`src/rtl/compute_dispatch_pkg.sv`:
```
// Shared types and constants for the compute-instruction dispatch path.
package compute_dispatch_pkg;

    localparam int NUM_REGS                = 8;
    localparam int BUF_AW                  = $clog2(NUM_REGS);
    localparam int COMPUTE_TIMEOUT_DEFAULT = 256;

    typedef struct packed {
        logic [3:0]        opcode;
        logic [BUF_AW-1:0] buf_addr;
        logic [15:0]       mem_addr;
    } compute_instr_t;

    typedef enum logic [1:0] {
        CD_IDLE,
        CD_ISSUE,
        CD_WAIT,
        CD_ERROR
    } cdisp_state_t;

endpackage

```
`src/rtl/compute_instr_fifo.sv`:
```
// Small synchronous FIFO of compute instructions; head entry is visible without a read cycle.
module compute_instr_fifo
    import compute_dispatch_pkg::*;
#(
    parameter int DEPTH = 4
) (
    input  logic                   clk,
    input  logic                   rst_n,
    input  logic                   push,
    input  compute_instr_t         wr_data,
    input  logic                   pop,
    output compute_instr_t         rd_data,
    output logic                   full,
    output logic                   empty,
    output logic [$clog2(DEPTH):0] count
);

    localparam int AW = $clog2(DEPTH);

    compute_instr_t mem [DEPTH];
    logic [AW-1:0]  wr_ptr_reg;
    logic [AW-1:0]  rd_ptr_reg;
    logic [AW:0]    count_reg;
    logic           do_push;
    logic           do_pop;

    assign full    = (count_reg == (AW+1)'(DEPTH));
    assign empty   = (count_reg == '0);
    assign count   = count_reg;
    assign do_push = push && !full;
    assign do_pop  = pop && !empty;
    assign rd_data = mem[rd_ptr_reg];

    always_ff @(posedge clk) begin
        if (do_push) begin
            mem[wr_ptr_reg] <= wr_data;
        end
    end

    // Pointers wrap naturally because DEPTH is a power of two.
    always_ff @(posedge clk) begin
        if (!rst_n) begin
            wr_ptr_reg <= '0;
            rd_ptr_reg <= '0;
            count_reg  <= '0;
        end else begin
            if (do_push) begin
                wr_ptr_reg <= wr_ptr_reg + 1'b1;
            end
            if (do_pop) begin
                rd_ptr_reg <= rd_ptr_reg + 1'b1;
            end
            case ({do_push, do_pop})
                2'b10:   count_reg <= count_reg + 1'b1;
                2'b01:   count_reg <= count_reg - 1'b1;
                default: count_reg <= count_reg;
            endcase
        end
    end

endmodule

```
`src/rtl/compute_dispatch.sv`:
```
// Buffers decoded compute instructions and issues them one at a time, waiting for completion.
module compute_dispatch
    import compute_dispatch_pkg::*;
#(
    parameter int FIFO_DEPTH     = 4,
    parameter int TIMEOUT_CYCLES = COMPUTE_TIMEOUT_DEFAULT
) (
    input  logic              clk,
    input  logic              rst_n,
    input  logic              instr_valid,
    output logic              instr_ready,
    input  logic [3:0]        instr_opcode,
    input  logic [BUF_AW-1:0] instr_buf_addr,
    input  logic [15:0]       instr_mem_addr,
    output logic              instruction_ready_compute,
    output logic [3:0]        opcode_function,
    output logic [BUF_AW-1:0] buffer_address,
    output logic [15:0]       memory_address,
    input  logic              compute_done,
    input  logic              clr_err,
    output logic              busy,
    output logic              timeout_err,
    output logic              spurious_done,
    output logic [15:0]       issued_count
);

    localparam int              TW         = $clog2(TIMEOUT_CYCLES);
    localparam logic [TW-1:0]   TIMER_LAST = TW'(TIMEOUT_CYCLES - 1);

    cdisp_state_t   state_reg, state_next;
    logic [TW-1:0]  timer_reg, timer_next;
    compute_instr_t payload_reg;
    compute_instr_t fifo_head;
    compute_instr_t fifo_wr;
    logic           timeout_reg;
    logic           spurious_reg;
    logic [15:0]    count_reg;
    logic           fifo_full;
    logic           fifo_empty;
    logic [$clog2(FIFO_DEPTH):0] fifo_count;
    logic           push;
    logic           pop;
    logic           done_ok;
    logic           timeout_set;

    assign fifo_wr = '{opcode: instr_opcode, buf_addr: instr_buf_addr, mem_addr: instr_mem_addr};
    assign push    = instr_valid && !fifo_full;

    compute_instr_fifo #(
        .DEPTH (FIFO_DEPTH)
    ) u_fifo (
        .clk     (clk),
        .rst_n   (rst_n),
        .push    (push),
        .wr_data (fifo_wr),
        .pop     (pop),
        .rd_data (fifo_head),
        .full    (fifo_full),
        .empty   (fifo_empty),
        .count   (fifo_count)
    );

    always_comb begin
        state_next  = state_reg;
        timer_next  = timer_reg;
        pop         = 1'b0;
        done_ok     = 1'b0;
        timeout_set = 1'b0;
        case (state_reg)
            CD_IDLE: begin
                if (!fifo_empty) begin
                    pop        = 1'b1;
                    state_next = CD_ISSUE;
                end
            end
            CD_ISSUE: begin
                state_next = CD_WAIT;
                timer_next = '0;
            end
            CD_WAIT: begin
                // A completion arriving on the expiry cycle still counts as on time.
                if (compute_done) begin
                    done_ok    = 1'b1;
                    state_next = CD_IDLE;
                end else if (timer_reg == TIMER_LAST) begin
                    timeout_set = 1'b1;
                    state_next  = CD_ERROR;
                end else begin
                    timer_next = timer_reg + 1'b1;
                end
            end
            CD_ERROR: begin
                if (clr_err) begin
                    state_next = CD_IDLE;
                end
            end
            default: state_next = CD_IDLE;
        endcase
    end

    always_ff @(posedge clk) begin
        if (!rst_n) begin
            state_reg    <= CD_IDLE;
            timer_reg    <= '0;
            payload_reg  <= '0;
            timeout_reg  <= 1'b0;
            spurious_reg <= 1'b0;
            count_reg    <= '0;
        end else begin
            state_reg <= state_next;
            timer_reg <= timer_next;
            if (pop) begin
                payload_reg <= fifo_head;
            end
            if (done_ok) begin
                count_reg <= count_reg + 1'b1;
            end
            if (timeout_set) begin
                timeout_reg <= 1'b1;
            end else if (clr_err) begin
                timeout_reg <= 1'b0;
            end
            // Completion outside WAIT (including the issue cycle itself) is flagged; set beats clear.
            if (compute_done && state_reg != CD_WAIT) begin
                spurious_reg <= 1'b1;
            end else if (clr_err) begin
                spurious_reg <= 1'b0;
            end
        end
    end

    assign instr_ready               = !fifo_full;
    assign instruction_ready_compute = (state_reg == CD_ISSUE);
    assign opcode_function           = payload_reg.opcode;
    assign buffer_address            = payload_reg.buf_addr;
    assign memory_address            = payload_reg.mem_addr;
    assign busy                      = (state_reg != CD_IDLE) || (fifo_count != '0);
    assign timeout_err               = timeout_reg;
    assign spurious_done             = spurious_reg;
    assign issued_count              = count_reg;

endmodule
```
`config.mk`:
```
export PLATFORM = asap7
export DESIGN_NAME = compute_dispatch
export DESIGN_NICKNAME = d
export VERILOG_FILES = /design/src/rtl/compute_dispatch_pkg.sv /design/src/rtl/compute_instr_fifo.sv /design/src/rtl/compute_dispatch.sv
export SDC_FILE = /design/constraint.sdc
export NUM_CORES = 1
export LEC_CHECK = 0
export BUFFER_PORTS_ARGS = -buffer_cell BUFx2_ASAP7_75t_R
export CORE_ASPECT_RATIO = 0.6
export CORE_UTILIZATION = 45
export CORNER = TC
export CTS_BUF_LIST = BUFx4_ASAP7_75t_R BUFx8_ASAP7_75t_R
export DETAILED_ROUTE_END_ITERATION = 10
export GPL_TIMING_DRIVEN = 0
export PLACE_DENSITY = 0.7
export SLEW_MARGIN = 20
export SYNTH_ARGS = -nofsm -noshare
export SYNTH_HDL_FRONTEND = slang
export SYNTH_HIERARCHICAL = 1
export SYNTH_MINIMUM_KEEP_SIZE = 0
export SYNTH_SLANG_ARGS = --single-unit
```
`constraint.sdc`:
```
# times in ps, capacitances in fF
create_clock -name clk -period 996 [get_ports clk]
set_clock_uncertainty 10 [all_clocks]
set_input_delay 99.6 -clock clk [delete_from_list [all_inputs] [get_ports clk]]
set_output_delay 99.6 -clock clk [all_outputs]
set_load 1 [all_outputs]
```
After elaboration in Yosys (flattened, before gate mapping) --
Memory sizes are Yosys's and may differ from the RTL's. A register that Yosys moved wholly into a read port is not among the register bits. Index checks and enable logic that the tools add are counted.
Storage, ports and cells: memory bits (writable) 92, memories 1, bits in registers 35, logic and storage cells 67, input port bits 28
Cells by class: add/subtract/negate cells 6, muxes and demuxes 21, eq/ne operators 13, reduce and logical (&&, ||, !) cells 18
Memory list:
- u_fifo.mem | depth 4, width 23, read ports 1, clocked after Yosys merged registers in 1, write ports 1, RTL line compute_instr_fifo.sv:20 | compute_instr_t mem [DEPTH];
Operators by type and width (number):
- adder 16 x 1 -> 16 bit (second input constant) | 1
- 2-to-1 mux 8 bit | 2
- one-hot mux 8 bit (2 select lines) | 1
- 2-to-1 mux 1 bit | 12
- != test 2 bit (second input constant) | 5
- nonzero test 2 bit | 5
- adder 8 x 1 -> 8 bit (second input constant) | 1
- == test 8 bit (second input constant) | 1
- 2-to-1 mux 2 bit | 4
- one-hot mux 2 bit (4 select lines) | 1
- == test 2 bit (second input constant) | 3
- one-hot mux 3 bit (2 select lines) | 1
- AND reduction 3 bit | 2
- adder 2 x 1 -> 2 bit (second input constant) | 2
- == test 2 x 1 -> 1 bit (second input constant) | 2
- logical AND 1 bit | 4
- adder 3 x 1 -> 3 bit (second input constant) | 1
- == test 3 bit (second input constant) | 1
- logical NOT 1 bit | 3
- logical NOT 3 bit | 1
- != test 3 bit (second input constant) | 1
- nonzero test 3 bit | 1
- subtractor 3 x 1 -> 3 bit (second input constant) | 1
- logical NOT 2 bit | 1
- logical OR 1 bit | 1

Logic depth before layout (Yosys ltp) --
Gate-level depths: netlist (run 1).
depth after elaboration 6, depth in mapped cells 9, depth with buffers taken out 8

By module --
Netlist (run 1), hierarchy kept.
Modules (own cells, without submodules):
- compute_instr_fifo | sequential area each 29.452 µm², cells each 555, area an instance 69.386 µm², times used 1
- compute_dispatch | sequential area each 14.872 µm², cells each 277, area an instance 34.598 µm², times used 1

Worst setup path before layout (run 1) --
OpenSTA, ideal clock, no wires.
path kind flip-flop to flip-flop, start register u_fifo.count_reg[0] (netlist: u_fifo/count[0]), end register with a tool-made name, arrival 317.9 ps, clock period less this slack 348.0 ps, cell stages (with the launch flop) 10, slack 648.0 ps, buffers on the path 2, setup time 20.1 ps, cells stage by stage DFFHQNx1 -> AND3x1 -> BUFx3 -> OR2x2 -> INVx1 -> BUFx2 -> INVx1 -> OR3x1 -> XOR2x2 -> AND2x2
RTL lines:
- start: declaration | RTL line compute_instr_fifo.sv:23 | logic [AW:0] count_reg;
- start signal: assignment | RTL line compute_instr_fifo.sv:54 | 2'b10: count_reg <= count_reg + 1'b1;
- start signal: assignment | RTL line compute_instr_fifo.sv:55 | 2'b01: count_reg <= count_reg - 1'b1;
- start signal: assignment | RTL line compute_instr_fifo.sv:56 | default: count_reg <= count_reg;

Worst setup path after layout (run 1) --
start register state_reg[0], end output busy
Between the ends: word-level cells in the longest chain between the ends 2
RTL lines:
- start: declaration | RTL line compute_dispatch.sv:30 | cdisp_state_t state_reg, state_next;
- start signal: assignment | RTL line compute_dispatch.sv:110 | state_reg <= state_next;
- nonzero test 2 bit | RTL line compute_dispatch.sv:137 | assign busy = (state_reg != CD_IDLE) || (fifo_count != '0);
- logical OR 1 bit | RTL line compute_dispatch.sv:137
- end: declaration | RTL line compute_dispatch.sv:21 | output logic busy,
No other way between the ends.

==> summary.txt, run 1 <==
Layout area overhead -> 11.50%
# hold bufs at CTS -> 0
TritonCTS Buffers -> 17
Placeable Area -> 227.0 um2
WS Path Type -> reg -> out
# IOs -> 72
Power consumption -> 599.8 uW
Most frequent cell after synthesis -> DFFHQNx1
Top cell type's share of synthesized area -> 42.62%
CTS Sinks -> 152
Finished Layout Cells -> 1,021
Yosys warns -> 33
Grt total ovfl -> 0
Leakage -> 0.1046 uW
Mapped cell area -> 104.0 um2
Most used DFF post-synth -> DFFHQNx1
Starting Density -> 45.82%
HPWL Detailed -> 1.599 mm
Vias -> 7,340
Clk root buf -> BUFx4
Final net count -> 950
Worst Tran Pin Value -> 68.04 ps
Unrepaired setup endpoints after global routing -> no
Total Routed Length -> 2.182 mm
CTS tree -> built
Rows -> 43
Status -> completed
Pin count of the biggest net entering global routing -> 17
Most area-hungry cell type in the Yosys netlist -> DFFHQNx1
CP endpoint kind -> primary output
Pins Over Slew Limit -> 0
Die ar. -> 297.8 um2
PortBufs -> 71
Most frequent cells after synthesis -> DFFHQNx1 (152), INVx1 (130), AO21x2 (66), AND3x1 (63), AO21x1 (56)
Worst path slowest cell -> DFFHQNx1
All-Layer GR Usage -> 8.907%
Fin crit period -> 408.6 ps
Length of routed M3 wiring -> 852 um
Die H -> 13.77 um
# resized after CTS -> 0
DR vias/cell -> 7.189
Top cell by count, worst path -> BUFx2
Top reg by flops -> u_fifo/mem
Drt initial violations -> 166
Finished Cell Area -> 115.9 um2
Distinct cells, synth -> 39
Hold crit path type -> in -> reg
Avg Cell Area, Syn -> 0.1250 um2
Syn Inst Count -> 832
Max-slew headroom -> 78.74%
Fin crit share -> 41.03%
CP Data Required Time -> 886 ps
Number of global-route vias before repair -> 6,284
Startpoint Class -> flop
Pwr per Cell Area -> 5174 nW/um2
Post-DRT Antenna Nets -> 0
First-pass GRT wire length -> 3.317 mm
Post-Route Utilization -> 51.09%
Crit Path Max Fanout -> 10
Antenna Cells -> 0
CP cell instances -> NAND2x1, BUFx2, OR4x1, BUFx2
Final Hold Fails -> 0
Asr flop ratio synth -> 0%
Post-CTS setup buffers -> 0
Number of max-cap violations -> 0
Fmax achieved -> 2447 MHz
Largest cells by area after synthesis -> DFFHQNx1 (43%), AO21x2 (6.5%), OA211x2 (5.8%)
Proportion of layout cells with a drive suffix above 1 -> 37.43%
Synth Register Bits -> 152
Mapped Nets -> 860
Peak VDD IR -> 1.876 mV
CTS H-tree lvls -> 4
Mean routed wirelength per cell -> 2.137 um
M4 routed WL -> 199 um
Final setup fails -> 0
Clock Latency Late Sink -> 80 ps
Clock Path Buffers -> 2
Dpl cells -> 989
Sequential area share after synthesis -> 42.62%
Cell Area, Placed -> 111.7 um2
Final RePlAce weighted congestion -> 0.5949
Setup TNS -> 0 ps
Drt drc -> 0
WL M2 -> 1.068 mm
Worst EP arrival -> 299 ps
DR pass1 iterations -> 4
Die Width -> 21.62 um
Largest register FFs -> 92
Crit path largest cell delay -> 75 ps
Clock slew at reported path FFs -> 18 ps
## worst max-delay path, delay by kind of cell, from the launching register on
| kind | cells | cell delay [ps] |
|---|---|---|
| buffers and inverters | 2 | 64 |
| flip-flops | 1 | 75 |
| AND/OR/NAND/NOR | 2 | 77 |
## kinds of logic (layout without fill, tap and decap cells)
family / after synthesis / count (layout) / share of synthesized area (%)
AND/OR/NAND/NOR: 263 / 263 / 22.83
AO/OA/AOI/OAI: 221 / 221 / 22.24
buffers and inverters: 187 / 290 / 10.91
flip-flops: 152 / 152 / 42.62
XOR/XNOR: 9 / 9 / 1.402
## cells in the final DEF, fill, tap and decap left out, drive strengths merged, types with 5 or more instances in the layout
cell	netlist	layout
AND3	64	64
OA211	52	52
AO21	122	122
OA21	29	29
DFFHQN	152	152
OR5	5	5
INV	132	144
NAND2	58	58
OR4	9	9
OAI21	5	5
OR3	40	40
BUF	55	146
AND2	21	21
NOR2	55	55
OR2	6	6
XNOR2	7	7
## layer usage
metal | track usage (%) | share of wire (%) | up-vias
M1 | - | - | 2933
M2 | 25.43 | 49 | 3911
M3 | 13.64 | 39 | 428
M4 | 2.644 | 9.1 | 68
M5 | 2.593 | 2.8 | 0
M6 | 0 | 0 | 0
M7 | 0 | 0 | -
## metrics by stage
step	hold slack (ps)	setup WS (ps)
2_1_floorplan	52.80	648.0
3_3_place_gp	55.31	613.9
3_5_place_dp	55.30	613.7
4_1_cts	30.55	585.2
5_1_grt	28.70	571.1
6_report	34.82	587.4
## report_power, final
| group | internal (uW) | switching (uW) | total (uW) |
|---|---|---|---|
| logic | 99.2 | 72.7 | 172 |
| clock network | 69.0 | 70.3 | 139 |
| registers | 262 | 26.4 | 289 |
| total | 430 | 169 | 600 |
## worst paths after layout
check                     from                 to  slack (ps)  depth (start not counted)
min reg2reg  u_fifo/mem[2][22]  u_fifo/mem[2][22]          56                          2
max reg2reg    u_fifo/count[0]               flop         609                          9
min          instr_mem_addr[1]   u_fifo/mem[3][1]          35                          2
max               state_reg[0]               busy         587                          4
## area by class of cell
type                            count  area (um2)
Inverter                          132       5.803
Multi-Input combinational cell    493       48.32
Timing Repair Buffer               71       5.176
Clock buffer                       20       3.353
Tap cell                           86       2.508
Sequential cell                   152       44.32
Buffer                             55       5.540
Fill cell                        1183       111.0
Clock inverter                     12      0.9185
(Power assumes the default switching activity.)
==> run 2, diff against run 1 <==
==> constraint.sdc (replaced) <==
# times in ps, capacitances in fF
create_clock -name clk -period 380 [get_ports clk]
set_clock_uncertainty 10 [all_clocks]
set_input_delay 38 -clock clk [delete_from_list [all_inputs] [get_ports clk]]
set_output_delay 38 -clock clk [all_outputs]
set_load 1 [all_outputs]
==> run 2 against run 1 <==
- wire length up 5.1%
- die area unchanged
- combinational power rose to 2.7 times the previous value
- largest cell class unchanged
==> summary.txt, run 2 (same netlist as run 1, synthesis figures left out) <==
TritonCTS Buffers -> 17 (unchanged)
Grt total ovfl -> 0 (unchanged)
Leakage -> 0.1098 uW (was 0.1046 uW)
Fmax achieved -> 2742 MHz
Crit path largest cell delay -> 74 ps (was 75 ps)
Startpoint Class -> flop (unchanged)
Worst Reg-to-Reg Cells -> 9 (unchanged)
CTS Sinks -> 152 (unchanged)
Fin crit period -> 364.7 ps
Rows -> 43 (unchanged)
Largest register FFs -> 92 (unchanged)
Crit Path Max Fanout -> 13 (was 10)
Top Family by Delay on Critical Path -> simple AND/OR/NAND/NOR gates (unchanged)
Finished Cell Area -> 121.2 um2 (was 115.9 um2)
Proportion of layout cells with a drive suffix above 1 -> 42.05% (was 37.43%)
Setup TNS -> 0 ps (unchanged)
CP Data Required Time -> 437 ps (was 886 ps)
Number of max-cap violations -> 0 (unchanged)
Critical Path Stages -> 9 (was 4)
Max-slew headroom -> 79.29% (was 78.74%)
Total Routed Length -> 2.294 mm (was 2.182 mm)
Starting Density -> 45.82% (unchanged)
Power consumption -> 1589 uW (was 599.8 uW)
Final net count -> 1,021 (was 950)
CP cell instances -> AND3x1, BUFx3, OR2x2, INVx1, BUFx4f, INVx1, OR3x1, XOR2x2, AND2x2 (was NAND2x1, BUFx2, OR4x1, BUFx2)
Pin count of the biggest net entering global routing -> 17 (unchanged)
Reg2reg setup slack -> 15 ps (was 609 ps)
CP endpoint kind -> flop (was primary output)
R2R Path Start -> u_fifo/count[1] (was u_fifo/count[0])
Mean routed wirelength per cell -> 2.101 um (was 2.137 um)
Clock slew at reported path FFs -> 19 ps (was 18 ps)
Hold crit path type -> in -> reg (unchanged)
Status -> completed (unchanged)
Worst Tran Pin Value -> 66.27 ps (was 68.04 ps)
Pwr per Cell Area -> 13,110 nW/um2 (was 5174 nW/um2)
Worst path slowest cell -> DFFHQNx2 (was DFFHQNx1)
Crit. Startpoint -> u_fifo/count[1] (was state_reg[0])
Post-Place Worst Slack -> -2.317 ps (was 613.7 ps)
Layout area overhead -> 16.57% (was 11.50%)
Post-Route Utilization -> 53.41% (was 51.09%)
Final RePlAce weighted congestion -> 0.5949 (unchanged)
Antenna Cells -> 0 (unchanged)
First-pass GRT wire length -> 3.461 mm (was 3.317 mm)
Final setup fails -> 0 (unchanged)
Vias -> 7,758 (was 7,340)
Most common cell after layout, fill and taps aside -> BUFx2 (was DFFHQNx1)
PortBufs -> 71 (unchanged)
DR vias/cell -> 7.104 (was 7.189)
FILL cells -> 1,207 (was 1,183)
Most frequent cells in the layout -> BUFx2 (169), DFFHQNx1 (150), INVx1 (130) (was DFFHQNx1 (152), INVx1 (130), BUFx2 (101))
Worst path bufs/invs -> 4 (was 2)
WS Path Type -> reg -> reg (was reg -> out)
Pins Over Slew Limit -> 0 (unchanged)
HPWL Detailed -> 1.599 mm (unchanged)
Worst EP arrival -> 422 ps (was 299 ps)
Clock Latency Late Sink -> 81 ps (was 80 ps)
Peak VDD IR -> 4.946 mV (was 1.876 mV)
DR pass1 iterations -> 4 (unchanged)
Unrepaired setup endpoints after global routing -> no (unchanged)
Final Hold Fails -> 0 (unchanged)
HP Start -> instr_buf_addr[2] (was instr_mem_addr[1])
Clk root buf -> BUFx4 (unchanged)
Top reg by flops -> u_fifo/mem (unchanged)
Number of global-route vias before repair -> 6,583 (was 6,284)
CTS tree -> built (unchanged)
Drt initial violations -> 112 (was 166)
Die ar. -> 297.8 um2 (unchanged)
Cell Area, Placed -> 111.7 um2 (unchanged)
Drt drc -> 0 (unchanged)
Final WS setup -> 15.28 ps (was 587.4 ps)
All-Layer GR Usage -> 9.301% (was 8.907%)
# IOs -> 72 (unchanged)
Clock Path Buffers -> 2 (unchanged)
CTS H-tree lvls -> 4 (unchanged)
Post-DRT Antenna Nets -> 0 (unchanged)
Die H -> 13.77 um (unchanged)
Placeable Area -> 227.0 um2 (unchanged)
Fin crit share -> 95.98%
Top cell by count, worst path -> INVx1 (was BUFx2)
Die Width -> 21.62 um (unchanged)
-- run 2: cell type report --
| class | instances | area, um2 | share of cell area (%) |
|---|---|---|---|
| inverter | 132 | 5.803 | 4.787 |
| sequential | 152 | 44.35 | 36.59 |
| tap | 86 | 2.508 | 2.069 |
| clock inverter | 12 | 0.9185 | 0.7578 |
| clock buffer | 20 | 3.353 | 2.766 |
| timing repair buffer | 142 | 10.38 | 8.564 |
| multi-input combinational | 493 | 48.32 | 39.86 |
| buffer | 55 | 5.584 | 4.607 |
-- run 2: routing by layer --
metal,vias to the layer above,wire [um],GRT usage [%]
M7,-,0,0
M6,0,0,0
M1,3075,-,-
M2,4143,1114,26.77
M3,477,902,14.28
M4,63,221,2.644
M5,0,55,2.552
-- run 2: power by group --
part           leakage (uW)  switching (uW)  internal (uW)
sequential           0.0345            69.0            687
combinational        0.0698             196            270
clock               0.00553             186            181
-- run 2: stage by stage --
stage / instances / hold WS [ps]
finish: 1092 / 5.657
global route: 1092 / 0.008202
CTS: 1079 / 0.02337
detailed placement: 989 / 55.30
global placement: 989 / 55.31
floorplan: 832 / 29.85
-- run 2: worst min path at each step --
| stage | end | slack (ps) | cells past startpoint |
|---|---|---|---|
| after detailed placement | u_fifo/mem[2][1] | 55 | 2 |
| after global placement | u_fifo/mem[2][1] | 55 | 2 |
| after floorplan | flop | 30 | 1 |
| after CTS | u_fifo/mem[2][22] | 0.02 | 4 |
| final | u_fifo/mem[1][18] | 6 | 4 |
| after global routing | u_fifo/mem[2][6] | 0.008 | 4 |
-- run 2: timing repair --
item                                    in CTS  in global routing
endpoints found under the hold margin      106                 17
hold buffers                                58                 11
setup buffers                                0                  2
gates resized for setup                      2                  2
endpoints found under the setup margin       2                  2
-- run 2: tightest hold or removal path, delay by kind of cell --
family          cells  cell delay, ps
compound gates      1              19
buf+inv             2              37
simple gates        1              17
==> run 3, diff against run 2 <==
==> constraint.sdc (replaced) <==
# times in ps, capacitances in fF
create_clock -name clk -period 455 [get_ports clk]
set_clock_uncertainty 10 [all_clocks]
set_input_delay 45.5 -clock clk [delete_from_list [all_inputs] [get_ports clk]]
set_output_delay 45.5 -clock clk [all_outputs]
set_load 1 [all_outputs]
==> run 3 against run 2 <==
- clock-buffer cell count stayed put
- die area stayed put
- cell area is 0.99% lower
- final cell count is 1.4% lower
- sequential power is 16% lower
- critical path type unchanged
- clock power is 16% lower
==> summary.txt, run 3 (same netlist as run 1, synthesis figures left out) <==
WS Path Type -> reg -> reg (unchanged)
Most frequent cells in the layout -> BUFx2 (157), DFFHQNx1 (152), INVx1 (130) (was BUFx2 (169), DFFHQNx1 (150), INVx1 (130))
Most common cell after layout, fill and taps aside -> BUFx2 (unchanged)
Worst EP arrival -> 445 ps (was 422 ps)
Drt drc -> 0 (unchanged)
Placeable Area -> 227.0 um2 (unchanged)
CTS Sinks -> 152 (unchanged)
Die H -> 13.77 um (unchanged)
Clock slew at reported path FFs -> 18 ps (was 19 ps)
Hold crit path type -> in -> reg (unchanged)
Clk root buf -> BUFx4 (unchanged)
Starting Density -> 45.82% (unchanged)
PortBufs -> 71 (unchanged)
Die ar. -> 297.8 um2 (unchanged)
Proportion of layout cells with a drive suffix above 1 -> 40.97% (was 42.05%)
Number of global-route vias before repair -> 6,543 (was 6,583)
Status -> completed (unchanged)
Vias -> 7,717 (was 7,758)
Final WS setup -> 67.39 ps (was 15.28 ps)
Antenna Cells -> 0 (unchanged)
Pins Over Slew Limit -> 0 (unchanged)
Worst path slowest cell -> DFFHQNx1 (was DFFHQNx2)
Worst Tran Pin Value -> 66.51 ps (was 66.27 ps)
# IOs -> 72 (unchanged)
Number of max-cap violations -> 0 (unchanged)
First-pass GRT wire length -> 3.421 mm (was 3.461 mm)
Final Hold Fails -> 0 (unchanged)
Layout area overhead -> 15.42% (was 16.57%)
M4 routed WL -> 220 um (was 221 um)
Post-DRT Antenna Nets -> 0 (unchanged)
CP Data Required Time -> 512 ps (was 437 ps)
Pin count of the biggest net entering global routing -> 17 (unchanged)
Crit path largest cell delay -> 76 ps (was 74 ps)
CTS H-tree lvls -> 4 (unchanged)
Clock Path Buffers -> 2 (unchanged)
Die Width -> 21.62 um (unchanged)
Final net count -> 1,006 (was 1,021)
Startpoint Class -> flop (unchanged)
DR pass1 iterations -> 3 (was 4)
Final RePlAce weighted congestion -> 0.5949 (unchanged)
Fmax achieved -> 2580 MHz (was 2742 MHz)
All-Layer GR Usage -> 9.182% (was 9.301%)
DR vias/cell -> 7.165 (was 7.104)
Clock Latency Late Sink -> 81 ps (about the same)
Worst Reg-to-Reg Cells -> 9 (unchanged)
Top cell by count, worst path -> INVx1 (unchanged)
Fin crit share -> 85.19% (was 95.98%)
Length of routed M3 wiring -> 884 um (was 902 um)
Leakage -> 0.1085 uW (was 0.1098 uW)
CP cell instances -> AND3x1, BUFx3, OR2x2, INVx1, BUFx2, INVx1, OR3x1, XOR2x2, AND2x2 (was AND3x1, BUFx3, OR2x2, INVx1, BUFx4f, INVx1, OR3x1, XOR2x2, AND2x2)
Pwr per Cell Area -> 11,030 nW/um2 (was 13,110 nW/um2)
Post-Place Worst Slack -> 72.68 ps (was -2.317 ps)
Largest register FFs -> 92 (unchanged)
# resized after CTS -> 0 (was 2)
WL M2 -> 1.102 mm (was 1.114 mm)
Setup TNS -> 0 ps (unchanged)
Peak VDD IR -> 4.125 mV (was 4.946 mV)
Fin crit period -> 387.6 ps (was 364.7 ps)
TritonCTS Buffers -> 17 (unchanged)
Crit Path Max Fanout -> 13 (unchanged)
Hold depth -> 4 (unchanged)
CP endpoint kind -> flop (unchanged)
Top reg by flops -> u_fifo/mem (unchanged)
Max-slew headroom -> 79.22% (was 79.29%)
Final setup fails -> 0 (unchanged)
Drt initial violations -> 159 (was 112)
HPWL Detailed -> 1.599 mm (unchanged)
CTS tree -> built (unchanged)
Unrepaired setup endpoints after global routing -> no (unchanged)
Grt total ovfl -> 0 (unchanged)
Total Routed Length -> 2.262 mm (was 2.294 mm)
Mean routed wirelength per cell -> 2.100 um (was 2.101 um)
Rows -> 43 (unchanged)
## run 3: routing by layer
metal  track usage [%]  part of all wire (%)  vias to the layer above
M7                   0                     0                        -
M6                   0                     0                        0
M5               2.525                   2.4                        0
M4               2.671                   9.7                       63
M3               14.12                    39                      469
M2               26.34                    49                     4140
M1                   -                     -                     3045
## run 3: path summary, 6_finish.rpt
kind	to	start	slack (ps)
worst max-delay path	u_fifo/rd_ptr_reg[1]	u_fifo/count[0]	67
worst min-delay path	u_fifo/mem[2][21]	instr_opcode[2]	9
worst max register to register	u_fifo/rd_ptr_reg[1]	u_fifo/count[0]	67
worst min register to register	u_fifo/mem[2][22]	u_fifo/mem[2][22]	56
## run 3: metrics by stage
| step | util, % | instances | instance area [um2] | power (uW) | hold slack [ps] |
|---|---|---|---|---|---|
| 6_report | 52.88 | 1077 | 120.0 | 1323 | 9.393 |
| 5_1_grt | 52.88 | 1077 | 120.0 | 1363 | 4.080 |
| 4_1_cts | 52.63 | 1069 | 119.4 | 1324 | 0.1779 |
| 3_5_place_dp | 49.20 | 989 | 111.7 | 1022 | 55.30 |
| 3_3_place_gp | 49.20 | 989 | 111.7 | 1019 | 55.31 |
| 2_1_floorplan | - | 832 | 104.0 | 963.9 | 37.35 |
## run 3: area by class of cell
cell class	count	area (um2)
Clock inverter	12	0.9185
Multi-Input combinational cell	493	48.32
Tap cell	86	2.508
Fill cell	1210	106.9
Buffer	55	5.540
Clock buffer	20	3.353
Inverter	132	5.803
Sequential cell	152	44.32
Timing Repair Buffer	127	9.258
## run 3: report_power, final
group          total (uW)  internal [uW]  switching [uW]  leakage [uW]
registers             632            574            57.8        0.0344
clock network         306            151             155       0.00553
logic                 386            223             162        0.0685
total                1320            948             375         0.108
## run 3: worst max-delay path: cells and delay by family (launching register included)
| family | cells | cell delay (ps) |
|---|---|---|
| XOR/XNOR | 1 | 37 |
| buffers and inverters | 4 | 122 |
| flip-flops | 1 | 76 |
| AND/OR/NAND/NOR | 4 | 119 |
## run 3: what timing repair did
action                    4_1_cts  5_1_grt
setup buffers                   0        0
hold buffers                   48        8
hold endpoints to repair      104       11
